$ cat config.mk
export PLATFORM = ihp-sg13g2
export DESIGN_NAME = regfile_dbg_flat
export DESIGN_NICKNAME = d
export VERILOG_FILES = /design/src/rtl/regfile_dbg_pkg.sv /design/src/rtl/regfile_dbg_if.sv /design/src/rtl/regfile_dbg.sv /design/src/flat_wrapper.sv
export SDC_FILE = /design/constraint.sdc
export NUM_CORES = 1
export LEC_CHECK = 0
export ABC_AREA = 1
export BUFFER_PORTS_ARGS = -buffer_cell sg13g2_buf_4
export CORE_ASPECT_RATIO = 1.5
export CORE_UTILIZATION = 45
export CTS_CLUSTER_DIAMETER = 100
export DETAILED_ROUTE_END_ITERATION = 7
export PLACE_DENSITY = 0.74
export REMOVE_ABC_BUFFERS = 1
export SLEW_MARGIN = 10
export SYNTH_ARGS = -nofsm -noshare
export SYNTH_HDL_FRONTEND = slang
export SYNTH_SLANG_ARGS = --single-unit
export TNS_END_PERCENT = 10
$ cat constraint.sdc
create_clock -name clk -period 4.05 [get_ports clk]
set_input_delay 0.6075 -clock clk [delete_from_list [all_inputs] [get_ports clk]]
set_output_delay 0.6075 -clock clk [all_outputs]
set_load 0.1 [all_outputs]
$ cat src/rtl/regfile_dbg_pkg.sv
// rtl/regfile_dbg_pkg.sv - shared op encoding, FSM states and sizes for the register file debug port
package regfile_dbg_pkg;

   localparam int NREGS = 32;
   localparam int AW    = 5;
   localparam int DW    = 32;

   typedef enum logic [1:0] {
      OP_READ    = 2'b00,
      OP_WRITE   = 2'b01,
      OP_DUMP    = 2'b10,
      OP_ILLEGAL = 2'b11
   } op_t;

   typedef enum logic [2:0] {
      IDLE,
      RD,
      WR,
      DUMP_RD,
      RESP,
      DUMP_RESP
   } state_t;

endpackage

$ cat src/rtl/regfile_dbg_if.sv
// rtl/regfile_dbg_if.sv - command/response handshake bundle between a debugger and regfile_dbg
interface regfile_dbg_if;
   import regfile_dbg_pkg::*;

   logic          cmd_val;
   logic          cmd_rdy;
   logic [1:0]    cmd_op;
   logic [AW-1:0] cmd_addr;
   logic [DW-1:0] cmd_data;
   logic          resp_val;
   logic          resp_rdy;
   logic [AW-1:0] resp_addr;
   logic [DW-1:0] resp_data;
   logic          resp_last;
   logic          resp_err;

   modport master (
      output cmd_val, cmd_op, cmd_addr, cmd_data, resp_rdy,
      input  cmd_rdy, resp_val, resp_addr, resp_data, resp_last, resp_err
   );

   modport slave (
      input  cmd_val, cmd_op, cmd_addr, cmd_data, resp_rdy,
      output cmd_rdy, resp_val, resp_addr, resp_data, resp_last, resp_err
   );

endinterface

$ cat src/rtl/regfile_dbg.sv
// rtl/regfile_dbg.sv - debug FSM that reads, writes or dumps the core register file while the core stalls
module regfile_dbg
   import regfile_dbg_pkg::*;
#(
   parameter int NREGS = regfile_dbg_pkg::NREGS
) (
   input  logic          clk,
   input  logic          rst,
   regfile_dbg_if.slave  bus,
   output logic          rf_wen,
   output logic [AW-1:0] rf_waddr,
   output logic [DW-1:0] rf_wdata,
   output logic [AW-1:0] rf_raddr,
   input  logic [DW-1:0] rf_rdata,
   output logic          dbg_busy
);

   localparam logic [AW-1:0] CNT_LAST = AW'(NREGS - 1);

   state_t        state;
   logic [AW-1:0] addr_q;
   logic [DW-1:0] data_q;
   logic [AW-1:0] cnt;
   logic          resp_val;
   logic [AW-1:0] resp_addr;
   logic [DW-1:0] resp_data;
   logic          resp_last;
   logic          resp_err;

   assign bus.cmd_rdy   = (state == IDLE);
   assign dbg_busy      = (state != IDLE);
   assign bus.resp_val  = resp_val;
   assign bus.resp_addr = resp_addr;
   assign bus.resp_data = resp_data;
   assign bus.resp_last = resp_last;
   assign bus.resp_err  = resp_err;

   assign rf_waddr = addr_q;
   assign rf_wdata = data_q;
   assign rf_raddr = (state == DUMP_RD) ? cnt : addr_q;

   always_ff @(posedge clk or posedge rst) begin
      if (rst) begin
         state     <= IDLE;
         addr_q    <= '0;
         data_q    <= '0;
         cnt       <= '0;
         resp_val  <= 1'b0;
         resp_addr <= '0;
         resp_data <= '0;
         resp_last <= 1'b0;
         resp_err  <= 1'b0;
         rf_wen    <= 1'b0;
      end else begin
         rf_wen <= 1'b0;
         case (state)
            IDLE: begin
               if (bus.cmd_val) begin
                  addr_q <= bus.cmd_addr;
                  data_q <= bus.cmd_data;
                  case (bus.cmd_op)
                     OP_READ:  state <= RD;
                     OP_WRITE: begin
                        state  <= WR;
                        // x0 is hardwired zero, so a write to it never reaches the port
                        rf_wen <= (bus.cmd_addr != '0);
                     end
                     OP_DUMP: begin
                        state <= DUMP_RD;
                        cnt   <= '0;
                     end
                     default: begin
                        state     <= RESP;
                        resp_val  <= 1'b1;
                        resp_addr <= bus.cmd_addr;
                        resp_data <= '0;
                        resp_last <= 1'b1;
                        resp_err  <= 1'b1;
                     end
                  endcase
               end
            end
            RD: begin
               state     <= RESP;
               resp_val  <= 1'b1;
               resp_addr <= addr_q;
               resp_data <= rf_rdata;
               resp_last <= 1'b1;
               resp_err  <= 1'b0;
            end
            WR: begin
               state     <= RESP;
               resp_val  <= 1'b1;
               resp_addr <= addr_q;
               resp_data <= (addr_q == '0) ? '0 : data_q;
               resp_last <= 1'b1;
               resp_err  <= 1'b0;
            end
            DUMP_RD: begin
               state     <= DUMP_RESP;
               resp_val  <= 1'b1;
               resp_addr <= cnt;
               resp_data <= (cnt == '0) ? '0 : rf_rdata;
               resp_last <= (cnt == CNT_LAST);
               resp_err  <= 1'b0;
            end
            RESP: begin
               if (bus.resp_rdy) begin
                  resp_val <= 1'b0;
                  state    <= IDLE;
               end
            end
            DUMP_RESP: begin
               if (bus.resp_rdy) begin
                  resp_val <= 1'b0;
                  if (resp_last) begin
                     state <= IDLE;
                  end else begin
                     cnt   <= cnt + AW'(1);
                     state <= DUMP_RD;
                  end
               end
            end
            default: state <= IDLE;
         endcase
      end
   end

endmodule

$ cat src/flat_wrapper.sv
// flat-port wrapper written by rule: the top's interface ports become plain ports
module regfile_dbg_flat import regfile_dbg_pkg::*;
#(
   parameter int NREGS = regfile_dbg_pkg::NREGS
)
  (clk, rst, rf_wen, rf_waddr, rf_wdata, rf_raddr, rf_rdata, dbg_busy, bus_cmd_val, bus_cmd_op, bus_cmd_addr, bus_cmd_data, bus_resp_rdy, bus_cmd_rdy, bus_resp_val, bus_resp_addr, bus_resp_data, bus_resp_last, bus_resp_err);
  regfile_dbg_if bus_i ();
  input  logic clk;
  input  logic rst;
  output logic rf_wen;
  output logic [AW-1:0] rf_waddr;
  output logic [DW-1:0] rf_wdata;
  output logic [AW-1:0] rf_raddr;
  input  logic [DW-1:0] rf_rdata;
  output logic dbg_busy;
  input wire logic [$bits(bus_i.cmd_val)-1:0] bus_cmd_val;
  input wire logic [$bits(bus_i.cmd_op)-1:0] bus_cmd_op;
  input wire logic [$bits(bus_i.cmd_addr)-1:0] bus_cmd_addr;
  input wire logic [$bits(bus_i.cmd_data)-1:0] bus_cmd_data;
  input wire logic [$bits(bus_i.resp_rdy)-1:0] bus_resp_rdy;
  output wire logic [$bits(bus_i.cmd_rdy)-1:0] bus_cmd_rdy;
  output wire logic [$bits(bus_i.resp_val)-1:0] bus_resp_val;
  output wire logic [$bits(bus_i.resp_addr)-1:0] bus_resp_addr;
  output wire logic [$bits(bus_i.resp_data)-1:0] bus_resp_data;
  output wire logic [$bits(bus_i.resp_last)-1:0] bus_resp_last;
  output wire logic [$bits(bus_i.resp_err)-1:0] bus_resp_err;
  assign bus_i.cmd_val = bus_cmd_val;
  assign bus_i.cmd_op = bus_cmd_op;
  assign bus_i.cmd_addr = bus_cmd_addr;
  assign bus_i.cmd_data = bus_cmd_data;
  assign bus_i.resp_rdy = bus_resp_rdy;
  assign bus_cmd_rdy = bus_i.cmd_rdy;
  assign bus_resp_val = bus_i.resp_val;
  assign bus_resp_addr = bus_i.resp_addr;
  assign bus_resp_data = bus_i.resp_data;
  assign bus_resp_last = bus_i.resp_last;
  assign bus_resp_err = bus_i.resp_err;
  regfile_dbg #(.NREGS(NREGS)) u_core (.clk(clk), .rst(rst), .bus(bus_i), .rf_wen(rf_wen), .rf_waddr(rf_waddr), .rf_wdata(rf_wdata), .rf_raddr(rf_raddr), .rf_rdata(rf_rdata), .dbg_busy(dbg_busy));
endmodule
==> impl_metrics.yaml, run 1 <==
yosys:
  synth_area_leaders: "dfrbpq_1, nand3_1, mux2_1, nand2_1, inv_1"
  synth_seq_cells: 86
  netlist_top_cells_count: "nand3_1, nand2_1, dfrbpq_1, mux2_1, inv_1"
  synthFlopType: "dfrbpq_1"
  syn_area_mm2: 0.00730
  synth.largest_area_cell: "dfrbpq_1"
  synth_seq_area_share_pct: 57.7
  synth_warnings: 1
  avgSynthCellArea_um2: 17.9
  synth.most_common_cell: "nand3_1"
  syn_inst: 408
  synth_top_area_share_pct: 57.7
  yosysUniqueCellTypes: 24
sta:
  max_freq_mhz: 471
  period_minus_slack_ns: 2.13
  fin_worst_skew_ns: 0.00665
  setup_ws_ns: 1.92
  hold_violations: 0
  max_slew.worst_pin.slew_ns: 0.376
  finalSetupTns_ns: 0
  finalCritPeriodShare_pct: 52.5
  max_slew_margin_pct: 85.0
  rsz0062_at_grt: "no"
  setup_viol: 0
  finalMaxSlewViolations: 0
  drv_fanout: 1
route:
  antenna_left: 0
  vias: 3678
  drcViolationCount: 0
  via_per_inst: 6.00
  wl_per_cell_um: 30.3
  drt_wl_total_um: 18600
  firstDrtPassIters: 4
  drt_iter0_markers: 231
floorplan:
  taps: 0
  die_x_um: 139
  fp.dieH_um: 191
  initial_utilization_pct: 46.6
  rows: 40
  ios: 160
  die_area_mm2: 0.0266
  core_mm2: 0.0157
cts:
  cts_inserted_buffers: 17
  postCtsSetupBuffers: 0
  htreeDepth: 4
  cts.clk_slew.worst_paths_ns: 0.03
  cts_tree: "built"
  hold_buffers: 0
  clk_latency_ns: 0.30
  cts-root-buf: "buf_8"
  clockBufferDepth: 2
  clock_sinks: 86
  post_cts_resized: 0
critical_path:
  required_ns: 3.44
  crit_path_end_kind: "output port"
  path_delay_family: "buffers and inverters"
  cp_num_buf_inv: 3
  cp-start-kind: "flop"
  setup.worst_path.class: "flop to output port"
  worstPathMaxFanout: 8
  path_cells: "inv_1, nor2_2, nand2_1, buf_1, mux2_1, buf_4"
  crit_path_max_incr_delay_ns: 0.23
  worst_path_max_delay_cell: "dfrbpq_1"
  cp.arrival_ns: 1.52
cells_and_area:
  layout.nets: 680
  areaGrowthSynthToFinish_pct: 43.2
  antennaDiodeCount: 0
  layout-drive-gt1-share_pct: 29.7
power_and_ir_drop:
  p_seq_share_pct: 36.5
  leakagePower_nw: 420
  comb_power_share_pct: 45.8
  p_sw_mw: 2.05
  p_clk_share_pct: 17.6
  switching_share_pct: 41.9
  pwr_density_cell_mw_per_mm2: 469
  ir_drop_mv: 6.19
  p_int_mw: 2.85
global_route:
  overflow: 0
  antenna_found_initial: 0
  grt.total_usage_pct: 9.76
  grt_max_degree: 17
  grt_pass1_vias: 3724
  grt_pass1_wl_um: 28200
flow_run:
  drv_cap: 0
run_status:
  violations: "fanout limit"
  status: "finished, violations left"
placement:
  dp_slack_ns: 2.11
  hpwlAfterDp_um: 15100
  gp_congestion: 0.540
  io_buffer_count: 159
worst_hold_path:
  hp-class: "flop to flop"
## power by group through the flow
| stage | sequential [mW] | combinational (mW) | clock [mW] |
|---|---|---|---|
| 2_1_floorplan | 2.78 | 0.578 | 0 |
| 3_3_place_gp | 1.80 | 2.22 | 0 |
| 3_5_place_dp | 1.80 | 2.24 | 0 |
| 4_1_cts | 1.79 | 2.26 | 0.875 |
| 5_1_grt | 1.82 | 2.34 | 0.914 |
| 6_report | 1.79 | 2.25 | 0.865 |
## final timing paths
kind | start | end | slack, ns | depth (start not counted)
max | u_core.state[0] | rf_raddr[0] | 1.92 | 6
max reg2reg | u_core.state[1] | u_core.bus.resp_data[23] | 2.35 | 9
min in group asynchronous | rst | u_core.rf_wdata[10] | 0.65 | 2
min | u_core.bus.resp_err | u_core.bus.resp_err | 0.31 | 2
min reg2reg | u_core.bus.resp_err | u_core.bus.resp_err | 0.31 | 2
max in group asynchronous | rst | u_core.bus.resp_data[5] | 2.43 | 6
## worst reg2reg max path, delay by kind of cell (launching register included)
| kind | cells | stage delay [ns] |
|---|---|---|
| DFF | 1 | 0.18 |
| and+or+nand+nor | 5 | 0.67 |
| buffers and inverters | 4 | 0.74 |
## logic make-up after synthesis
family	count (synthesis)	share of synthesized area [%]
flops	86	57.7
compound gates	18	2.38
buf+inv	46	5.39
mux	36	8.94
simple gates	222	25.6
## stage by stage
stage          utilization, %  hold WS, ns  power (mW)  cells  area [µm²]
3_3_place_gp             61.6        0.288        4.02    586        9650
2_1_floorplan               -        0.304        3.36    384        7030
6_report                 66.7        0.306        4.90    613       10500
4_1_cts                  66.7        0.307        4.93    613       10500
5_1_grt                  66.7        0.331        5.07    613       10500
3_5_place_dp             61.6        0.291        4.05    586        9650
## layer usage
metal / track usage (%) / wire length, µm / up-vias
Metal1: - / - / 1867
Metal2: 28.0 / 11100 / 1724
Metal3: 12.9 / 7070 / 85
Metal4: 0.0702 / 422 / 2
Metal5: 0 / 2 / -
## registers in the layout (all words and copies together) (netlist names)
register / cells
u_core.bus.resp_data: 32
u_core.rf_wdata: 32
u_core.bus.resp_addr: 5
u_core.cnt: 5
u_core.rf_waddr: 5
u_core.state: 3
u_core.bus.resp_err: 1
u_core.bus.resp_last: 1
u_core.bus.resp_val: 1
u_core.rf_wen: 1
## layout by cell type (no fill, tap or decap)
master | netlist | routed
a21o_1 | 2 | 2
a21oi_1 | 4 | 4
a22oi_1 | 2 | 2
and2_1 | 1 | 1
buf_1 | 14 | 43
buf_16 | 0 | 16
buf_4 | 4 | 159
buf_8 | 4 | 1
dfrbpq_1 | 86 | 86
inv_1 | 21 | 31
inv_2 | 1 | 1
mux2_1 | 36 | 36
nand2_1 | 87 | 87
nand2_2 | 3 | 3
nand3_1 | 112 | 112
nand3b_1 | 1 | 1
nand4_1 | 2 | 2
nor2_1 | 7 | 7
nor2_2 | 1 | 1
nor2b_1 | 3 | 3
nor3_1 | 2 | 2
nor3_2 | 1 | 1
nor4_1 | 2 | 2
o21ai_1 | 10 | 10
## cell type report
| type | count | area [µm²] |
|---|---|---|
| Clock buffer | 17 | 749 |
| Clock inverter | 10 | 54.4 |
| Fill cell | 744 | 5220 |
| Inverter | 22 | 122 |
| Multi-Input combinational cell | 276 | 2700 |
| Sequential cell | 86 | 4210 |
| Timing Repair Buffer | 202 | 2620 |
(Power assumes the default switching activity.)
==> run 2, diff against run 1 <==
Settings changed: PLACE_DENSITY 0.74 to 0.77.
Clock period 4.05 ns to 1.7 ns, I/O delays scaled along.
==> run 2 against run 1 <==
The run still ends with fanout limit unresolved. Die area is the same. First-iteration DRC count grew 5.6%. Sequential power grew 140%. Routed wire length grew 0.18%. Via count shrank 0.82%. Clock power grew 140%. Combinational power grew 140%. Final cell count grew 0.82%. Sequential share of layout area shrank 0.34 points. Utilization grew 0.57 points. Non-clock buffer count grew 5. Global-route usage shrank 0.072 points. Critical endpoint unchanged. Largest cell class unchanged. Highest routed layer is now Metal4.
==> impl_metrics.yaml, run 2 (synthesis gave the netlist of run 1 again) <==
run_status:
  violations: "fanout limit"
  status: "finished, violations left"
power_and_ir_drop:
  power_mw: 11.7
  leakagePower_nw: 416
  pwr_density_cell_mw_per_mm2: 1110
  ir_drop_mv: 8.70
critical_path:
  cp.arrival_ns: 1.31
  timing.rr.start: "u_core.state[0]"
  worst-path-stages: 6
  cp_num_buf_inv: 3
  crit_path_max_incr_delay_ns: 0.24
  path_cells: "inv_1, nor2_2, nand2_2, buf_2, mux2_1, buf_4"
  r2r-end: "u_core.bus.resp_data[25]"
  required_ns: 1.44
  r2r_cells: 7
  path_delay_family: "buffers and inverters"
  worstPathMaxFanout: 8
  cp-start-kind: "flop"
  reg2reg_setup_slack_ns: 0.37
  setup.worst_path.class: "flop to output port"
  crit_path_end_kind: "output port"
  worst_path_max_delay_cell: "dfrbpq_1"
route:
  antenna_left: 0
  vias: 3648
  drcViolationCount: 0
  via_per_inst: 5.90
  drt_wl_total_um: 18600
  drt_iter0_markers: 244
  firstDrtPassIters: 4
  wl_per_cell_um: 30.1
global_route:
  overflow: 0
  busiest_layer: "Metal2"
  grt_pass1_wl_um: 27700
  grt_pass1_vias: 3669
  grt.total_usage_pct: 9.69
  grtUsagemetal2_pct: 28.7
  antenna_found_initial: 0
  grt_util_metal3_pct: 12.1
  metal4_usage_pct: 0.228
  grt_max_degree: 17
floorplan:
  rows: 40
  fp.dieH_um: 191
  die_area_mm2: 0.0266
  ios: 160
  initial_utilization_pct: 46.6
  taps: 0
  die_x_um: 139
  core_mm2: 0.0157
sta:
  finalMaxSlewViolations: 0
  fin_worst_skew_ns: 0.00635
  period_minus_slack_ns: 1.56
  drv_fanout: 1
  hold_violations: 0
  max_slew.worst_pin.slew_ns: 0.322
  setup_viol: 0
  rsz0062_at_grt: "no"
  finalCritPeriodShare_pct: 91.8
  max_freq_mhz: 641
  max_slew_margin_pct: 87.1
cts:
  cts-root-buf: "buf_8"
  clockBufferDepth: 2
  cts_tree: "built"
  clk_latency_ns: 0.30
  hold_buffers: 0
  clock_sinks: 86
  cts_inserted_buffers: 17
  htreeDepth: 4
  cts.clk_slew.worst_paths_ns: 0.03
placement:
  hpwlAfterDp_um: 15300
  io_buffer_count: 159
  gp_congestion: 0.536
worst_hold_path:
  hold_depth: 2
  min_to: "u_core.rf_wen"
  hp-start: "bus_cmd_op[1]"
  hp-class: "primary input to flop"
cells_and_area:
  final_cell_mix: "buf_4, nand3_1, nand2_1, dfrbpq_1, buf_1"
  antennaDiodeCount: 0
  multi_input_area_mm2: 0.00270
  areaGrowthSynthToFinish_pct: 44.4
  finalCoreUtilization_pct: 67.3
  layout.nets: 685
  fillCellCount: 737
  seq_area_mm2: 0.00421
  layout-drive-gt1-share_pct: 30.9
  layout_commonest_cell: "buf_4"
flow_run:
  drv_cap: 0
## run 2: per-stage QoR
stage	setup slack [ns]	TNS (ns)	hold slack (ns)	cell area, µm²	instances
2_1_floorplan	-0.429	-39.90	0.304	7030	384
3_3_place_gp	0.399	0	0.287	9710	589
3_5_place_dp	0.291	0	0.291	9710	589
4_1_cts	0.0233	0	0.0969	10500	616
5_1_grt	0.0228	0	0.0870	10500	618
6_report	0.139	0	0.110	10500	618
## run 2: area by class of cell
type,instances,area share [%]
clock buffer,17,7.11
clock inverter,10,0.516
inverter,22,1.15
multi-input combinational,276,25.6
sequential,86,40.0
timing repair buffer,207,25.7
## run 2: worst max path at each step
stage,end,slack [ns],from
after CTS,rf_raddr[0],0.02,u_core.state[0]
after detailed placement,rf_raddr[2],0.29,u_core.state[0]
after floorplan,u_core.rf_waddr[2],-0.43,u_core.state[1]
after global placement,rf_raddr[0],0.40,u_core.state[0]
after global routing,rf_raddr[2],0.02,u_core.state[0]
final,rf_raddr[0],0.14,u_core.state[0]
## run 2: timing repair
item,in CTS,in global routing
setup buffers,0,2
endpoints found under the setup margin,2,5
gates resized for setup,2,1
pin swaps,0,1
## run 2: where the power goes
part | internal (mW) | total, mW | switching, mW
Clock | 1.42 | 2.06 | 0.637
Sequential | 3.85 | 4.26 | 0.416
Combinational | 1.57 | 5.40 | 3.84
## run 2: layer usage
metal / part of all wire, % / vias to the layer above / routed length [µm]
Metal5: 0 / - / 0
Metal4: 3.3 / 0 / 611
Metal2: 60 / 1654 / 11200
Metal3: 37 / 114 / 6810
Metal1: - / 1880 / -
==> run 3, diff against run 2 <==
Settings changed: PLACE_DENSITY 0.77 to 0.74, RECOVER_POWER set to 50.
Clock period 1.7 ns to 1.9 ns, I/O delays scaled along.
==> run 3 against run 2 <==
Total power decreased by 13%. Sequential cell count unchanged. Die area unchanged. The run still ends with fanout limit unresolved. Critical endpoint unchanged. Routed wire length decreased by 0.90%. Largest cell class unchanged.
==> impl_metrics.yaml, run 3 (synthesis gave the netlist of run 1 again) <==
cts:
  clk_latency_ns: 0.29
  postCtsSetupBuffers: 0
  cts.clk_slew.worst_paths_ns: 0.03
  clockBufferDepth: 2
  post_cts_resized: 0
  cts-root-buf: "buf_8"
  cts_tree: "built"
  htreeDepth: 4
  cts_inserted_buffers: 17
  hold_buffers: 0
  clock_sinks: 86
placement:
  gp_congestion: 0.509
  hpwlAfterDp_um: 15400
  io_buffer_count: 159
  placed_cell_area_mm2: 0.00969
  dp.cells: 591
cells_and_area:
  final_cell_mix: "buf_4, nand3_1, buf_1"
  layout-drive-gt1-share_pct: 22.5
  layout_commonest_cell: "buf_4"
  fillCellCount: 780
  seq_area_mm2: 0.00421
  layout.nets: 685
  areaGrowthSynthToFinish_pct: 39.5
  final_area_mm2: 0.0102
  antennaDiodeCount: 0
  multi_input_area_mm2: 0.00270
  finalCoreUtilization_pct: 65.0
  layout.cells.non_filler: 618
route:
  wl_per_cell_um: 29.8
  via_per_inst: 5.82
  vias: 3596
  drt_wl_total_um: 18400
  drt_iter0_markers: 234
  antenna_left: 0
  drcViolationCount: 0
  firstDrtPassIters: 4
critical_path:
  required_ns: 1.62
  r2r-end: "u_core.rf_wdata[7]"
  crit_path_end_kind: "output port"
  setup.worst_path.class: "flop to output port"
  timing.rr.start: "u_core.state[1]"
  worstPathMaxFanout: 8
  cp.arrival_ns: 1.45
  r2r_cells: 6
  cp-start-kind: "flop"
  reg2reg_setup_slack_ns: 0.43
sta:
  finalCritPeriodShare_pct: 91.2
  setup_viol: 0
  fin_worst_skew_ns: 0.00537
  max_freq_mhz: 577
  finalSetupTns_ns: 0
  max_slew.worst_pin.slew_ns: 0.543
  period_minus_slack_ns: 1.73
  max_slew_margin_pct: 78.3
  finalMaxSlewViolations: 0
  rsz0062_at_grt: "no"
  drv_fanout: 1
  hold_violations: 0
worst_hold_path:
  hold_depth: 2
  hp-start: "bus_cmd_op[1]"
  min_to: "u_core.rf_wen"
  hp-class: "primary input to flop"
floorplan:
  die_x_um: 139
  fp.dieH_um: 191
  taps: 0
  ios: 160
  core_mm2: 0.0157
  rows: 40
  die_area_mm2: 0.0266
  initial_utilization_pct: 46.6
power_and_ir_drop:
  pwr_density_cell_mw_per_mm2: 1000
  leakagePower_nw: 422
  ir_drop_mv: 12.0
global_route:
  grt_max_degree: 17
  grt_pass1_vias: 3630
  grt_pass1_wl_um: 27700
  overflow: 0
  antenna_found_initial: 0
  grt.total_usage_pct: 9.70
run_status:
  status: "finished, violations left"
  violations: "fanout limit"
flow_run:
  drv_cap: 0
-- run 3: cell count changes in the layout (fill, tap and decap cells not counted), sizes merged --
cell | before | now
dlygate4sd2 | 0 | 1
buf | 224 | 223
-- run 3: cell type report --
| type | count | share of cell area [%] |
|---|---|---|
| Sequential cell | 86 | 41.4 |
| Multi-Input combinational cell | 276 | 26.5 |
| Timing Repair Buffer | 207 | 23.1 |
| Clock buffer | 17 | 7.36 |
| Inverter | 22 | 1.19 |
| Clock inverter | 10 | 0.534 |
-- run 3: metrics by stage --
| step | power (mW) | hold slack [ns] | setup slack [ns] |
|---|---|---|---|
| after floorplan | 7.15 | 0.304 | -0.229 |
| after global placement | 8.58 | 0.290 | 0.530 |
| after detailed placement | 8.63 | 0.292 | 0.435 |
| after CTS | 10.5 | 0.142 | 0.150 |
| after global routing | 10.6 | 0.141 | 0.0506 |
| final | 10.2 | 0.156 | 0.167 |
-- run 3: worst max-delay path by stage --
stage	endpoint	slack [ns]	startpoint
floorplan	u_core.rf_waddr[2]	-0.23	u_core.state[1]
global placement	u_core.rf_wdata[5]	0.53	u_core.state[1]
detailed placement	u_core.rf_wdata[12]	0.43	u_core.state[1]
CTS	rf_raddr[0]	0.15	u_core.state[0]
global route	rf_raddr[2]	0.05	u_core.state[0]
finish	rf_raddr[0]	0.17	u_core.state[0]
-- run 3: worst max-delay path: stages (launching register included) --
cell,delay [ns]
dfrbpq_1,0.23
inv_1,0.11
nor2_2,0.15
nand2_1,0.15
buf_1,0.18
mux2_1,0.17
buf_4,0.17
-- run 3: power breakdown --
group	total, mW	internal [mW]	switching, mW
Combinational	4.59	1.17	3.41
Sequential	3.80	3.44	0.354
Clock	1.83	1.27	0.558
Total	10.2	5.89	4.33
-- run 3: routing by layer --
layer   part of all wire (%)  global-route usage, %  routed length, µm
Metal3                    36                   12.1               6720
Metal4                   3.6                  0.246                656
Metal2                    60                   28.6              11000
Metal5                  0.10                      0                 19
